<file path="src/rtl/elastic_ring.sv">
// ----------------------------------------------------------------------------
// elastic_ring
// RING_DEPTH-entry circular storage for the elastic buffer. The parent
// guarantees it never writes when full nor reads when empty, so the ring
// keeps no occupancy of its own - only the two pointers.
//
// Parameters:
//   WORD_WIDTH  - data word width
//   RING_DEPTH  - number of entries (>=1, any integer)
// Ports:
//   clk        in   rising-edge clock
//   reset      in   asynchronous, active-high reset (pointers only)
//   i_clear    in   synchronous pointer reset, overrides read and write
//   i_wr_en    in   store i_wr_data at the write pointer and advance it
//   i_wr_data  in   word to store
//   i_rd_en    in   advance the read pointer (head consumed)
//   o_rd_data  out  current head word (combinational read)
// ----------------------------------------------------------------------------
module elastic_ring #(
  parameter int unsigned WORD_WIDTH = 8,
  parameter int unsigned RING_DEPTH = 3
) (
  input  logic                  clk,
  input  logic                  reset,
  input  logic                  i_clear,
  input  logic                  i_wr_en,
  input  logic [WORD_WIDTH-1:0] i_wr_data,
  input  logic                  i_rd_en,
  output logic [WORD_WIDTH-1:0] o_rd_data
);

  localparam int unsigned PTR_WIDTH = (RING_DEPTH > 1) ? $clog2(RING_DEPTH) : 1;
  localparam logic [PTR_WIDTH-1:0] LAST_IDX = PTR_WIDTH'(RING_DEPTH - 1);

  logic [WORD_WIDTH-1:0] r_mem [RING_DEPTH];
  logic [PTR_WIDTH-1:0]  r_wr_ptr;
  logic [PTR_WIDTH-1:0]  r_rd_ptr;

  // Depth need not be a power of two, so wrap by explicit compare.
  function automatic logic [PTR_WIDTH-1:0] f_next(input logic [PTR_WIDTH-1:0] ptr);
    return (ptr == LAST_IDX) ? '0 : ptr + PTR_WIDTH'(1);
  endfunction

  always_ff @(posedge clk or posedge reset) begin
    if (reset) begin
      r_wr_ptr <= '0;
      r_rd_ptr <= '0;
    end else if (i_clear) begin
      r_wr_ptr <= '0;
      r_rd_ptr <= '0;
    end else begin
      if (i_wr_en) r_wr_ptr <= f_next(r_wr_ptr);
      if (i_rd_en) r_rd_ptr <= f_next(r_rd_ptr);
    end
  end

  // NOTE: storage deliberately has no reset; a slot is only ever read after
  // it has been written, so resetting the array would buy nothing.
  always_ff @(posedge clk) begin
    if (i_wr_en && !i_clear) begin
      r_mem[r_wr_ptr] <= i_wr_data;
    end
  end

  assign o_rd_data = r_mem[r_rd_ptr];

endmodule

</file>
<file path="src/rtl/register.sv">
// ----------------------------------------------------------------------------
// register
// Generic enabled flop bank with asynchronous active-high reset.
//
// Parameters:
//   WIDTH        - number of bits
//   RESET_VALUE  - value loaded while reset is high
// Ports:
//   clk       in   rising-edge clock
//   reset     in   asynchronous, active-high reset
//   i_clk_en  in   load enable; o_q holds when low
//   i_d       in   next value
//   o_q       out  registered value
// ----------------------------------------------------------------------------
module register #(
  parameter int unsigned      WIDTH       = 1,
  parameter logic [WIDTH-1:0] RESET_VALUE = '0
) (
  input  logic             clk,
  input  logic             reset,
  input  logic             i_clk_en,
  input  logic [WIDTH-1:0] i_d,
  output logic [WIDTH-1:0] o_q
);

  // NOTE: non-blocking assignment so every flop in the design samples
  // pre-edge values and the evaluation order of processes cannot matter.
  always_ff @(posedge clk or posedge reset) begin
    if (reset) begin
      o_q <= RESET_VALUE;
    end else if (i_clk_en) begin
      o_q <= i_d;
    end
  end

endmodule

</file>
<file path="src/rtl/elastic_buffer.sv">
// ----------------------------------------------------------------------------
// elastic_buffer
// Ready/valid elastic buffer of DEPTH words: one output register holding the
// oldest word plus a (DEPTH-1)-entry ring for the rest. i_ready, o_valid,
// o_data, o_count and o_almost_full are all registered, so there is no
// combinational path between the upstream and downstream handshakes.
//
// Parameters:
//   WORD_WIDTH         - data word width (>=1)
//   DEPTH              - total capacity incl. output register (>=2)
//   ALMOST_FULL_LEVEL  - occupancy at/above which o_almost_full is set
// Ports:
//   clk            in   rising-edge clock
//   reset          in   asynchronous, active-high reset
//   i_clear        in   synchronous flush; beats insert and remove
//   i_valid        in   upstream word valid
//   i_ready        out  buffer accepts a word this cycle
//   i_data         in   upstream word
//   o_valid        out  o_data holds the oldest word
//   o_ready        in   downstream accepts
//   o_data         out  oldest word
//   o_count        out  occupancy 0..DEPTH
//   o_almost_full  out  o_count >= ALMOST_FULL_LEVEL
// ----------------------------------------------------------------------------
module elastic_buffer #(
  parameter  int unsigned WORD_WIDTH        = 8,
  parameter  int unsigned DEPTH             = 4,
  parameter  int unsigned ALMOST_FULL_LEVEL = DEPTH - 1,
  localparam int unsigned COUNT_WIDTH       = $clog2(DEPTH + 1)
) (
  input  logic                   clk,
  input  logic                   reset,
  input  logic                   i_clear,
  input  logic                   i_valid,
  output logic                   i_ready,
  input  logic [WORD_WIDTH-1:0]  i_data,
  output logic                   o_valid,
  input  logic                   o_ready,
  output logic [WORD_WIDTH-1:0]  o_data,
  output logic [COUNT_WIDTH-1:0] o_count,
  output logic                   o_almost_full
);

  localparam logic [COUNT_WIDTH-1:0] FULL_COUNT = COUNT_WIDTH'(DEPTH);
  localparam logic [COUNT_WIDTH-1:0] AF_COUNT   = COUNT_WIDTH'(ALMOST_FULL_LEVEL);

  logic                   w_insert;
  logic                   w_remove;
  logic                   w_ring_empty;
  logic                   w_load;
  logic                   w_rd_en;
  logic                   w_wr_en;
  logic                   w_data_en;
  logic [WORD_WIDTH-1:0]  w_data_next;
  logic [WORD_WIDTH-1:0]  w_ring_data;
  logic [COUNT_WIDTH-1:0] w_count_next;

  assign w_insert = i_valid & i_ready;
  assign w_remove = o_valid & o_ready;
  // The output register holds one word whenever count > 0, so the ring
  // holds count-1 words and is empty for count 0 or 1.
  assign w_ring_empty = (o_count < COUNT_WIDTH'(2));
  assign w_load       = !o_valid | w_remove;

  // NOTE: every always_comb output gets a default first, so no path through
  // the block leaves a signal unassigned and no latch is inferred.
  always_comb begin
    w_rd_en      = 1'b0;
    w_wr_en      = 1'b0;
    w_data_en    = 1'b0;
    w_data_next  = i_data;
    w_count_next = o_count + COUNT_WIDTH'(w_insert) - COUNT_WIDTH'(w_remove);

    if (i_clear) begin
      w_count_next = '0;
    end else begin
      if (w_load && !w_ring_empty) begin
        // Refill the output register from the ring head.
        w_rd_en     = 1'b1;
        w_data_en   = 1'b1;
        w_data_next = w_ring_data;
      end else if (w_load && w_insert) begin
        // Ring empty: bypass straight into the output register.
        w_data_en   = 1'b1;
      end
      // Any insert that did not go to the output register lands in the ring.
      w_wr_en = w_insert && !(w_load && w_ring_empty);
    end
  end

  elastic_ring #(
    .WORD_WIDTH (WORD_WIDTH),
    .RING_DEPTH (DEPTH - 1)
  ) u_ring (
    .clk       (clk),
    .reset     (reset),
    .i_clear   (i_clear),
    .i_wr_en   (w_wr_en),
    .i_wr_data (i_data),
    .i_rd_en   (w_rd_en),
    .o_rd_data (w_ring_data)
  );

  register #(.WIDTH(WORD_WIDTH), .RESET_VALUE('0)) u_data_reg (
    .clk (clk), .reset (reset), .i_clk_en (w_data_en),
    .i_d (w_data_next), .o_q (o_data)
  );

  register #(.WIDTH(COUNT_WIDTH), .RESET_VALUE('0)) u_count_reg (
    .clk (clk), .reset (reset), .i_clk_en (1'b1),
    .i_d (w_count_next), .o_q (o_count)
  );

  register #(.WIDTH(1), .RESET_VALUE(1'b1)) u_ready_reg (
    .clk (clk), .reset (reset), .i_clk_en (1'b1),
    .i_d (w_count_next != FULL_COUNT), .o_q (i_ready)
  );

  register #(.WIDTH(1), .RESET_VALUE(1'b0)) u_valid_reg (
    .clk (clk), .reset (reset), .i_clk_en (1'b1),
    .i_d (w_count_next != '0), .o_q (o_valid)
  );

  register #(.WIDTH(1), .RESET_VALUE(1'b0)) u_af_reg (
    .clk (clk), .reset (reset), .i_clk_en (1'b1),
    .i_d (w_count_next >= AF_COUNT), .o_q (o_almost_full)
  );

`ifdef FORMAL
  a_count_max: assert property (@(posedge clk) disable iff (reset)
    o_count <= FULL_COUNT);
  a_valid_count: assert property (@(posedge clk) disable iff (reset)
    o_valid == (o_count != '0));
  a_ready_count: assert property (@(posedge clk) disable iff (reset)
    i_ready == (o_count != FULL_COUNT));
  a_count_step: assert property (@(posedge clk) disable iff (reset)
    !$past(i_clear) |-> (o_count == $past(o_count)) ||
                        (o_count == $past(o_count) + COUNT_WIDTH'(1)) ||
                        (o_count + COUNT_WIDTH'(1) == $past(o_count)));
  m_upstream_hold: assume property (@(posedge clk) disable iff (reset)
    (i_valid && !i_ready) |=> (i_valid && $stable(i_data)));
`endif

endmodule

</file>
<file path="config.mk">
export PLATFORM = ihp-sg13g2
export DESIGN_NAME = elastic_buffer
export DESIGN_NICKNAME = d
export VERILOG_FILES = /design/src/rtl/elastic_ring.sv /design/src/rtl/register.sv /design/src/rtl/elastic_buffer.sv
export SDC_FILE = /design/constraint.sdc
export NUM_CORES = 1
export LEC_CHECK = 0
export BUFFER_PORTS_ARGS = -buffer_cell sg13g2_buf_4
export CORE_MARGIN = 22
export CORE_UTILIZATION = 45
export CTS_BUF_LIST = sg13g2_buf_8
export DETAILED_ROUTE_END_ITERATION = 6
export GPL_TIMING_DRIVEN = 0
export HOLD_SLACK_MARGIN = 0.15
export PLACE_DENSITY = 0.78
export SYNTH_ARGS = -nofsm -noshare
export SYNTH_HDL_FRONTEND = slang
export SYNTH_SLANG_ARGS = --single-unit
</file>
<file path="constraint.sdc">
create_clock -name clk -period 1.4 [get_ports clk]
set_input_delay 0.07 -clock clk [delete_from_list [all_inputs] [get_ports clk]]
set_output_delay 0.07 -clock clk [all_outputs]
set_load 0.02 [all_outputs]
</file>
==> results of run 1 <==
==> what timing repair did <==
item                                    4_1_cts  5_1_grt
hold buffers                                  8        0
pin swaps                                     3        0
setup buffers                                 3        0
endpoints found under the hold margin        32        0
endpoints found under the setup margin       24        4
gates resized for setup                       0        1
==> worst min path at each step <==
stage,slack [ps],depth (start not counted),end
CTS,170,2,u_ring.r_rd_ptr[1]
floorplan,200,1,u_ring.r_mem[0][0]
global placement,280,2,u_ring.r_mem[0][7]
finish,180,2,u_ring.r_rd_ptr[1]
detailed placement,280,2,u_ring.r_mem[0][3]
global route,170,2,u_ring.r_rd_ptr[0]
==> synth_stat cells, drive strengths merged <==
master	count	area, um2
nor2	7	50.80
a21o	2	25.40
a22oi	9	97.64
nand3b	2	25.40
o21ai	11	99.79
and2	3	27.22
nor3	5	45.36
or2	2	18.14
and4	1	14.52
or3	1	12.70
nand2b	4	36.29
xor2	1	14.52
mux2	40	725.8
nor2b	3	34.47
buf	7	58.06
nor4	5	87.09
tiehi	1	7.258
inv	13	70.76
dfrbpq	42	2058
nand3	4	36.29
nand2	5	36.29
xnor2	2	29.03
a21oi	10	90.72
==> registers in the layout (all words and copies together) (netlist names) <==
signal / cells
u_ring.r_mem: 24
u_ready_reg.o_q: 1
u_ring.r_rd_ptr: 2
u_af_reg.o_q: 1
u_valid_reg.o_q: 1
u_count_reg.o_q: 3
u_ring.r_wr_ptr: 2
u_data_reg.o_q: 8
==> through the flow <==
step | worst slack [ps] | util, % | hold slack [ps]
6_report | 154.2 | 60.41 | 183.1
5_1_grt | 69.53 | 60.41 | 167.2
4_1_cts | 74.98 | 60.27 | 171.1
3_5_place_dp | -101.0 | 54.58 | 278.7
3_3_place_gp | -90.90 | 53.93 | 276.8
2_1_floorplan | 132.6 | - | 199.2
==> worst reg2reg max path, delay by kind of cell (launching register included) <==
family / cells / stage delay (ps)
buf+inv: 2 / 250
compound gates: 1 / 110
simple gates: 2 / 400
flops: 1 / 210
mux: 1 / 170
==> cell families (layout without fill, tap and decap cells) <==
family | count (synthesis) | count (layout) | synth area share (%)
muxes | 40 | 40 | 19.61
buffers and inverters | 20 | 78 | 3.481
DFF | 42 | 42 | 55.59
and+or+nand+nor | 42 | 42 | 11.47
xor gates and xnor gates | 3 | 3 | 1.177
other | 1 | 24 | 0.1961
AOI/OAI and AO/OA | 32 | 32 | 8.472
==> cell type report <==
cell class                 instances  area (um2)  share of cell area [%]
sequential                        42        2058                   43.42
multi-input combinational        117        1519                   32.04
timing repair buffer              43       615.1                   12.98
clock buffer                       9       212.3                   4.479
tie                               24       174.2                   3.675
inverter                          13       70.76                   1.493
buffer                             7       58.06                   1.225
clock inverter                     6       32.66                  0.6891
==> routing by layer <==
metal   global-route usage (%)  part of all wire [%]  wire length (um)
Metal2                   14.57                    58              3726
Metal3                   7.334                    41              2605
Metal4                       0                   1.2                79
Metal5                       0                  0.19                12
==> power groups by stage <==
| stage | sequential, uW | combinational (uW) | clock, uW |
|---|---|---|---|
| after detailed placement | 2300 | 848 | 0 |
| final | 2280 | 873 | 806 |
| after global routing | 2320 | 953 | 858 |
| after CTS | 2290 | 878 | 821 |
| after floorplan | 2330 | 498 | 0 |
| after global placement | 2280 | 818 | 0 |
==> results by group, run 1 <==
Status
  • Run status: finished clean

Worst setup path
  • Endpoint required time on the critical path: 1450 ps
  • Count of cell instances traversed by the critical path: 6
  • Slowest stage delay, CP: 220 ps
  • Startpoint types: register
  • FF-to-FF path depth: 6
  • Timing startpoint of the critical path: u_valid_reg.o_q
  • Element type at the critical path end: register
  • Arrival @ worst endpoint: 1300 ps
  • Startpoint of the lowest-slack register-to-register path: u_valid_reg.o_q
  • Endpoint of the lowest-slack register-to-register path: u_ring.r_mem[1][5]
  • Buffering stage count on the worst path with inverters included: 2
  • Type of the worst setup path: reg -> reg
  • Critical path cell sequence: nor2b_2, o21ai_1, buf_4, nor4_2, buf_8, mux2_1
  • Crit path to: u_ring.r_mem[1][5]
  • Setup slack of the most critical reg-to-reg path: 150 ps
  • Top Family by Delay on Critical Path: simple AND/OR/NAND/NOR gates
  • Maximum fanout along the worst path: 8
  • Standard cell with the maximum stage delay on the critical path: sg13g2_nor2b_2

Detailed routing
  • Via total after detailed routing: 1495
  • Wire length reported by the detailed router: 6423 um
  • WL per Instance: 24.61 um
  • Initial detailed-routing violation count: 43
  • Detailed-routing iteration count for the pre-antenna-repair pass: 4
  • Remaining routing DRC violations: 0
  • Post-DR vias/cell: 5.728
  • Number of nets still failing antenna checks after routing: 0

Clocking
  • Clock tree from TritonCTS: done
  • H-tree levels: 3
  • TritonCTS Buffers: 9
  • Total number of clock tree sinks: 42
  • Maximum count of clock buffers along a single path: 2
  • Clock slew at the register clock pins of the worst setup and hold paths: 30 ps
  • Clock latency at the later pin of the worst-skew pair: 170 ps
  • CTS Root Cell: sg13g2_buf_8

Power
  • Internal power contribution: 3129 uW
  • Power density relative to cell area: 835.9 nW/um2
  • Net switching power figure: 831.8 uW
  • Switching share of power: 21.00%
  • Total leakage power: 0.2229 uW
  • Fraction of power consumed by the clock network: 20.3%
  • Overall Power: 3961 uW
  • Comb power frac: 22.0%
  • Worst VDD drop: 0.004789 V
  • Sequential share of power: 57.6%

Die
  • Height of the chip: 134.7 um
  • Standard-cell rows: 23
  • IO Count: 27
  • Initial core utilization: 47.18%
  • Total die area: 18140 um2
  • Die W: 134.7 um
  • Placeable core region: 7845 um2
  • Tap cell instance count: 0

Finish
  • Antenna diode count: 0
  • # fillers: 427
  • Most common cell after layout, fill and taps aside: sg13g2_dfrbpq_1
  • Finished Cell Area: 4739 um2
  • Most frequent cells in the layout: 42 x sg13g2_dfrbpq_1, 40 x sg13g2_mux2_1, 26 x sg13g2_buf_4, 24 x sg13g2_tiehi, 19 x sg13g2_inv_1
  • Count of non-filler cells in the finished layout: 261
  • Proportion of layout cells with a drive suffix above 1: 16.86%
  • Growth of design area from synthesis to finish: 28.04%
  • Number of nets at the end of the flow: 270

Hold path
  • Path category of the worst min-delay check: in -> async

STA
  • RSZ-0062 raised after global routing: false
  • # setup viols final: 0
  • Pins over their fanout limit: 0
  • Aggregate negative setup slack: 0 ps
  • Highest clock rate: 0.8027 GHz
  • Slew at the pin closest to its max-slew limit: 369.9 ps
  • Worst relative slew slack: 85.25%
  • Total count of max-transition violations in the final report: 0
  • Clock period minus worst slack: 1246 ps
  • Ratio of final minimum period to clock period: 88.99%
  • Worst-case clock skew: 6.563 ps
  • Count of final hold-check violations: 0

Synth
  • Flops & latches, synth: 42
  • Distinct cells, synth: 26
  • Sequential cell area fraction in the yosys report: 55.59%
  • Synthesized instance count: 180
  • Warnings, synthesis: 1
  • Mean area per synthesized cell: 20.56 um2
  • Post-synthesis instance area: 3701 um2

Place
  • Dpl hpwl: 4648 um
  • Gp weighted congestion: 0.4731
  • Number of port buffers: 25
  • Instance area after placement: 4282 um2
  • Total placed cells including tap cells: 235

Global routing
  • First-pass GRT wire length: 10150 um
  • Number of global-route vias before repair: 1592
  • Maximum number of pins on one net before global-route repair: 9
  • Global route overflow: 0
  • GRT Resource Usage Total: 5.240%
  • Initial antenna violation count: 0

Job
  • Number of max-cap violations: 0
(Power assumes the default switching activity.)
==> run 2, diff against run 1 <==
--- a/config.mk
+++ b/config.mk
@@ -6,5 +6,5 @@
 export NUM_CORES = 1
 export LEC_CHECK = 0
-export BUFFER_PORTS_ARGS = -buffer_cell sg13g2_buf_4
+export BUFFER_PORTS_ARGS = -buffer_cell sg13g2_buf_2
 export CORE_MARGIN = 22
 export CORE_UTILIZATION = 45
@@ -13,5 +13,5 @@
 export GPL_TIMING_DRIVEN = 0
 export HOLD_SLACK_MARGIN = 0.15
-export PLACE_DENSITY = 0.78
+export PLACE_DENSITY = 0.63
 export SYNTH_ARGS = -nofsm -noshare
 export SYNTH_HDL_FRONTEND = slang
==> constraint.sdc (replaced) <==
create_clock -name clk -period 1.4 [get_ports clk]
set_input_delay 0.28 -clock clk [delete_from_list [all_inputs] [get_ports clk]]
set_output_delay 0.28 -clock clk [all_outputs]
set_load 0.02 [all_outputs]
==> results by group, run 2 (synthesis gave the netlist of run 1 again) <==
Status
  • Run status: finished clean

Finish
  • # fillers: 418 (-2.1%)
  • Proportion of layout cells with a drive suffix above 1: 17.25% (+0.40 points)
  • Registers with the highest flip-flop counts: u_ring.r_mem x24, u_data_reg.o_q x8, u_count_reg.o_q x3
  • Growth of design area from synthesis to finish: 20.98%
  • FF+latch area: 2058 um2 (unchanged)
  • Most common cell after layout, fill and taps aside: sg13g2_dfrbpq_1
  • Multi-input gate area: 1519 um2 (unchanged)
  • Most frequent cells in the layout: 42 x sg13g2_dfrbpq_1, 40 x sg13g2_mux2_1, 25 x sg13g2_buf_2, 24 x sg13g2_tiehi, 19 x sg13g2_inv_1
  • Largest register FFs: 24 (unchanged)
  • Register ranked first by flip-flop count: u_ring.r_mem
  • Antenna diode count: 0 (unchanged)
  • Number of nets at the end of the flow: 264 (-2.2%)
  • Count of non-filler cells in the finished layout: 255 (-2.3%)

Die
  • Initial core utilization: 47.18% (unchanged)
  • Standard-cell rows: 23 (unchanged)
  • Die W: 134.7 um (unchanged)
  • IO Count: 27 (unchanged)
  • Tap cell instance count: 0 (unchanged)
  • Height of the chip: 134.7 um (unchanged)
  • Placeable core region: 7845 um2 (unchanged)
  • Total die area: 18140 um2 (unchanged)

STA
  • # setup viols final: 0 (unchanged)
  • Highest clock rate: 0.8038 GHz (+0.13%)
  • Clock period minus worst slack: 1244 ps (-1.674 ps)
  • Worst-case clock skew: 2.793 ps (-3.770 ps)
  • Count of final hold-check violations: 0 (unchanged)
  • Worst relative slew slack: 84.02% (-1.2 points)
  • RSZ-0062 raised after global routing: false
  • Total count of max-transition violations in the final report: 0 (unchanged)
  • Ratio of final minimum period to clock period: 88.87% (-0.12 points)
  • Pins over their fanout limit: 0 (unchanged)
  • Slew at the pin closest to its max-slew limit: 400.8 ps (+30.86 ps)

Detailed routing
  • Detailed-routing iteration count for the pre-antenna-repair pass: 4 (unchanged)
  • WL per Instance: 24.84 um (+0.92%)
  • Routed length on Metal2: 3217 um (-14%)
  • Initial detailed-routing violation count: 49 (+14%)
  • Number of nets still failing antenna checks after routing: 0 (unchanged)
  • Metal4 wire len: 85 um (+7.6%)
  • Remaining routing DRC violations: 0 (unchanged)
  • Post-DR vias/cell: 5.686 (-0.73%)
  • Via total after detailed routing: 1450 (-3.0%)
  • Metal3 layer wire length in the routed design: 3016 um (+16%)
  • Wire length reported by the detailed router: 6333 um (-1.4%)

Place
  • Gp weighted congestion: 0.4793 (+1.3%)
  • Number of port buffers: 25 (unchanged)
  • Total placed cells including tap cells: 235 (unchanged)
  • Dpl hpwl: 4439 um (-4.5%)

Worst setup path
  • Type of the worst setup path: reg -> reg
  • Startpoint types: register
  • Arrival @ worst endpoint: 1300 ps (about the same)
  • Startpoint of the lowest-slack register-to-register path: u_valid_reg.o_q
  • FF-to-FF path depth: 6 (unchanged)
  • Endpoint required time on the critical path: 1450 ps (about the same)
  • Endpoint of the lowest-slack register-to-register path: u_ring.r_mem[1][4]
  • Element type at the critical path end: register
  • Maximum fanout along the worst path: 7 (-1)
  • Setup slack of the most critical reg-to-reg path: 160 ps (about the same)

Global routing
  • GRT Resource Usage Total: 5.081% (-0.16 points)
  • Maximum number of pins on one net before global-route repair: 9 (unchanged)
  • Initial antenna violation count: 0 (unchanged)
  • Number of global-route vias before repair: 1569 (-1.4%)
  • First-pass GRT wire length: 9792 um (-3.5%)
  • Global route overflow: 0 (unchanged)

Power
  • Overall Power: 3855 uW (-2.7%)
  • Total leakage power: 0.2353 uW (+5.6%)
  • Power density relative to cell area: 861.0 nW/um2 (+3.0%)
  • Worst VDD drop: 0.006125 V (+28%)

Clocking
  • Clock latency at the later pin of the worst-skew pair: 170 ps (about the same)
  • Clock tree from TritonCTS: done
  • CTS Root Cell: sg13g2_buf_8
  • Maximum count of clock buffers along a single path: 2 (unchanged)
  • TritonCTS Buffers: 9 (unchanged)
  • Total number of clock tree sinks: 42 (unchanged)
  • Clock slew at the register clock pins of the worst setup and hold paths: 30 ps (about the same)
  • H-tree levels: 3 (unchanged)

Hold path
  • Hold Path Cell Cnt: 2
  • Hold path endpoint: u_data_reg.o_q[5]
  • Path category of the worst min-delay check: reg -> reg
  • Hold path startpoint: u_data_reg.o_q[5]

Job
  • Number of max-cap violations: 0 (unchanged)
==> run 2: layout make-up <==
type	count	share of cell area [%]
plain buffers	7	1.297
clock buffers	9	4.741
clock inverters	6	0.7293
inverters	13	1.580
multi-input cells	117	33.91
flip-flops and latches	42	45.95
tie cells	24	3.890
repair buffers	37	7.901
==> run 2: layer usage <==
layer | global-route usage (%) | share of wire, % | vias to the layer above
Metal3 | 8.722 | 48 | 18
Metal4 | 0 | 1.3 | 2
Metal2 | 11.98 | 51 | 640
Metal5 | 0 | 0.22 | -
Metal1 | - | - | 790
==> run 2: critical path: stages, from the launching register on <==
cell	delay, ps
sg13g2_dfrbpq_1	200
sg13g2_nor2b_2	200
sg13g2_o21ai_1	100
sg13g2_buf_4	110
sg13g2_nor4_2	170
sg13g2_buf_4	170
sg13g2_mux2_1	170
==> run 2: timing repair <==
item,CTS,global route
setup buffers,5,0
pin swaps,3,0
gates resized for setup,0,1
hold buffers,0,0
hold endpoints to repair,0,0
setup endpoints to repair,24,6
==> run 2: stage by stage <==
step	utilization, %	hold slack (ps)	instance area (um2)	setup WS, ps	setup TNS [ps]
2_1_floorplan	-	297.7	3868	132.6	0
5_1_grt	57.08	315.2	4478	57.59	0
6_report	57.08	297.3	4478	155.9	0
3_3_place_gp	52.20	289.3	4095	-224.5	-4923
4_1_cts	56.94	301.4	4467	26.08	0
3_5_place_dp	52.84	291.3	4146	-197.4	-4733
==> run 2: power breakdown <==
group / switching (uW) / internal, uW
Clock: 320 / 485
Combinational: 355 / 427
Sequential: 122 / 2150
Total: 797 / 3060
==> run 2: worst max-delay path by stage <==
stage	start	to	slack, ps	cells after the start
5_1_grt	u_ready_reg.o_q	u_data_reg.o_q[1]	60	5
4_1_cts	u_ready_reg.o_q	u_data_reg.o_q[7]	30	4
3_5_place_dp	i_valid	u_ring.r_mem[1][6]	-200	6
3_3_place_gp	i_valid	u_ring.r_mem[0][3]	-220	6
2_1_floorplan	u_valid_reg.o_q	u_ring.r_mem[0][0]	130	5
6_report	u_valid_reg.o_q	u_ring.r_mem[1][4]	160	6
==> run 3, diff against run 2 <==
- CORE_UTILIZATION: 45 -> 59
- PLACE_DENSITY: 0.63 -> 0.8
==> results by group, run 3 (synthesis gave the netlist of run 1 again) <==
Status
  • Run status: finished clean

Clocking
  • TritonCTS Buffers: 9 (unchanged)
  • Maximum count of clock buffers along a single path: 2 (unchanged)
  • Clock tree from TritonCTS: done
  • Total number of clock tree sinks: 42 (unchanged)
  • CTS Root Cell: sg13g2_buf_8
  • Clock slew at the register clock pins of the worst setup and hold paths: 30 ps (about the same)
  • Clock latency at the later pin of the worst-skew pair: 170 ps (about the same)
  • H-tree levels: 3 (unchanged)

Finish
  • FF+latch area: 2058 um2 (unchanged)
  • Number of nets at the end of the flow: 265 (+0.38%)
  • Multi-input gate area: 1519 um2 (unchanged)
  • Growth of design area from synthesis to finish: 21.23%
  • Largest register FFs: 24 (unchanged)
  • Antenna diode count: 0 (unchanged)
  • Register ranked first by flip-flop count: u_ring.r_mem
  • # fillers: 254 (-39%)
  • Most frequent cells in the layout: 42 x sg13g2_dfrbpq_1, 40 x sg13g2_mux2_1, 26 x sg13g2_buf_2, 24 x sg13g2_tiehi, 19 x sg13g2_inv_1
  • Fraction of the core area covered by cells at the end of the flow: 75.40% (+18 points)
  • Count of non-filler cells in the finished layout: 256 (+0.39%)
  • Registers with the highest flip-flop counts: u_ring.r_mem x24, u_data_reg.o_q x8, u_count_reg.o_q x3
  • Most common cell after layout, fill and taps aside: sg13g2_dfrbpq_1
  • Proportion of layout cells with a drive suffix above 1: 17.58% (+0.32 points)

STA
  • Slew at the pin closest to its max-slew limit: 392.8 ps (-7.962 ps)
  • Count of final hold-check violations: 0 (unchanged)
  • Pins over their fanout limit: 0 (unchanged)
  • Worst-case clock skew: 2.556 ps (-0.2373 ps)
  • Clock period minus worst slack: 1258 ps (+13.41 ps)
  • # setup viols final: 0 (unchanged)
  • Worst relative slew slack: 84.33% (+0.32 points)
  • Total count of max-transition violations in the final report: 0 (unchanged)
  • Aggregate negative setup slack: 0 ps (unchanged)
  • RSZ-0062 raised after global routing: false
  • Highest clock rate: 0.7952 GHz (-1.1%)
  • Ratio of final minimum period to clock period: 89.83% (+0.96 points)

Place
  • Gp weighted congestion: 0.4869 (+1.6%)
  • Total placed cells including tap cells: 236 (+0.43%)
  • Number of port buffers: 25 (unchanged)
  • Dpl hpwl: 4877 um (+9.9%)

Power
  • Worst VDD drop: 0.005637 V (-8.0%)
  • Overall Power: 3869 uW (+0.36%)
  • Power density relative to cell area: 862.3 nW/um2 (+0.16%)
  • Total leakage power: 0.1216 uW (-48%)

Detailed routing
  • Initial detailed-routing violation count: 92 (+88%)
  • WL per Instance: 25.95 um (+4.5%)
  • Detailed-routing iteration count for the pre-antenna-repair pass: 4 (unchanged)
  • Metal3 layer wire length in the routed design: 2710 um (-10%)
  • Wire length reported by the detailed router: 6643 um (+4.9%)
  • Via total after detailed routing: 1538 (+6.1%)
  • Post-DR vias/cell: 6.008 (+5.7%)
  • Remaining routing DRC violations: 0 (unchanged)
  • Number of nets still failing antenna checks after routing: 0 (unchanged)
  • Metal4 wire len: 298 um (+250%)
  • Routed length on Metal2: 3634 um (+13%)

Global routing
  • GRT Resource Usage Total: 6.168% (+1.1 points)
  • Number of global-route vias before repair: 1569 (unchanged)
  • Global route overflow: 0 (unchanged)
  • Metal2 usage in global routing: 16.68% (+4.7 points)
  • Maximum number of pins on one net before global-route repair: 9 (unchanged)
  • Initial antenna violation count: 0 (unchanged)
  • Highest-utilization routing layer at the global route stage: Metal2
  • First-pass GRT wire length: 10430 um (+6.5%)
  • Metal3 Resource Use GR: 8.959% (+0.24 points)
  • Metal4 Track Usage GR: 0.03061% (+0.031 points)

Hold path
  • Path category of the worst min-delay check: reg -> reg

Worst setup path
  • Critical path cell sequence: nor2b_2, o21ai_1, buf_4, nor4_2, buf_4, mux2_1
  • Count of cell instances traversed by the critical path: 6 (unchanged)
  • Slowest stage delay, CP: 210 ps (about the same)
  • Top Family by Delay on Critical Path: simple AND/OR/NAND/NOR gates
  • Endpoint required time on the critical path: 1450 ps (about the same)
  • Startpoint types: register
  • Standard cell with the maximum stage delay on the critical path: sg13g2_dfrbpq_1
  • Arrival @ worst endpoint: 1310 ps (about the same)
  • Crit path to: u_ring.r_mem[0][3]
  • FF-to-FF path depth: 6 (unchanged)
  • Timing startpoint of the critical path: u_valid_reg.o_q
  • Setup slack of the most critical reg-to-reg path: 140 ps (about the same)
  • Startpoint of the lowest-slack register-to-register path: u_valid_reg.o_q
  • Critical path's most frequent cell: sg13g2_buf_4
  • Maximum fanout along the worst path: 7 (unchanged)
  • Buffering stage count on the worst path with inverters included: 2 (unchanged)
  • Endpoint of the lowest-slack register-to-register path: u_ring.r_mem[0][3]
  • Type of the worst setup path: reg -> reg
  • Element type at the critical path end: register

Job
  • Number of max-cap violations: 0 (unchanged)

Die
  • IO Count: 27 (unchanged)
  • Placeable core region: 5951 um2 (-24%)
  • Standard-cell rows: 20 (-13%)
  • Initial core utilization: 62.20% (+15 points)
  • Tap cell instance count: 0 (unchanged)
  • Height of the chip: 123.2 um (-8.5%)
  • Die W: 123.2 um (-8.5%)
  • Total die area: 15180 um2 (-16%)
## run 3: final cells by class
class | instances | area share (%)
inverter | 13 | 1.577
timing repair buffer | 38 | 8.087
tie | 24 | 3.882
clock inverter | 6 | 0.7279
clock buffer | 9 | 4.731
buffer | 7 | 1.294
multi-input combinational | 117 | 33.85
sequential | 42 | 45.86
## run 3: per-stage QoR
step / hold slack, ps / cell area, um2 / worst slack [ps]
detailed placement: 290.0 / 4153 / -222.1
floorplan: 297.7 / 3868 / 132.6
global route: 310.2 / 4487 / 65.98
CTS: 301.1 / 4476 / 6.908
global placement: 289.2 / 4095 / -166.0
finish: 297.1 / 4487 / 142.4
## run 3: how the worst min path moves through the flow
| stage | start | slack, ps | end | cells after the start |
|---|---|---|---|---|
| floorplan | u_ring.r_mem[2][0] | 300 | u_ring.r_mem[2][0] | 1 |
| CTS | u_data_reg.o_q[3] | 300 | u_data_reg.o_q[3] | 2 |
| finish | u_data_reg.o_q[3] | 300 | u_data_reg.o_q[3] | 2 |
| global route | u_data_reg.o_q[3] | 310 | u_data_reg.o_q[3] | 2 |
| detailed placement | u_data_reg.o_q[3] | 290 | u_data_reg.o_q[3] | 2 |
| global placement | u_data_reg.o_q[2] | 290 | u_data_reg.o_q[2] | 2 |
## run 3: power breakdown
| part | internal (uW) | switching (uW) |
|---|---|---|
| sequential | 2150 | 129 |
| clock | 485 | 310 |
| combinational | 426 | 374 |
## run 3: worst register-to-register path, stage delays in order, from the launching register on
cell and delay (ps):
sg13g2_dfrbpq_1 210, sg13g2_nor2b_2 200, sg13g2_o21ai_1 100, sg13g2_buf_4 110, sg13g2_nor4_2 170, sg13g2_buf_4 170, sg13g2_mux2_1 170
## run 3: what timing repair did
item	CTS	global route
hold buffers	0	0
resized for setup	0	1
pin swaps	3	0
endpoints found under the hold margin	0	0
setup buffers	5	0
endpoints found under the setup margin	24	6
## run 3: layer usage
metal	part of all wire [%]	vias up
Metal1	-	791
Metal2	55	689
Metal3	41	58
Metal5	0	-
Metal4	4.5	0
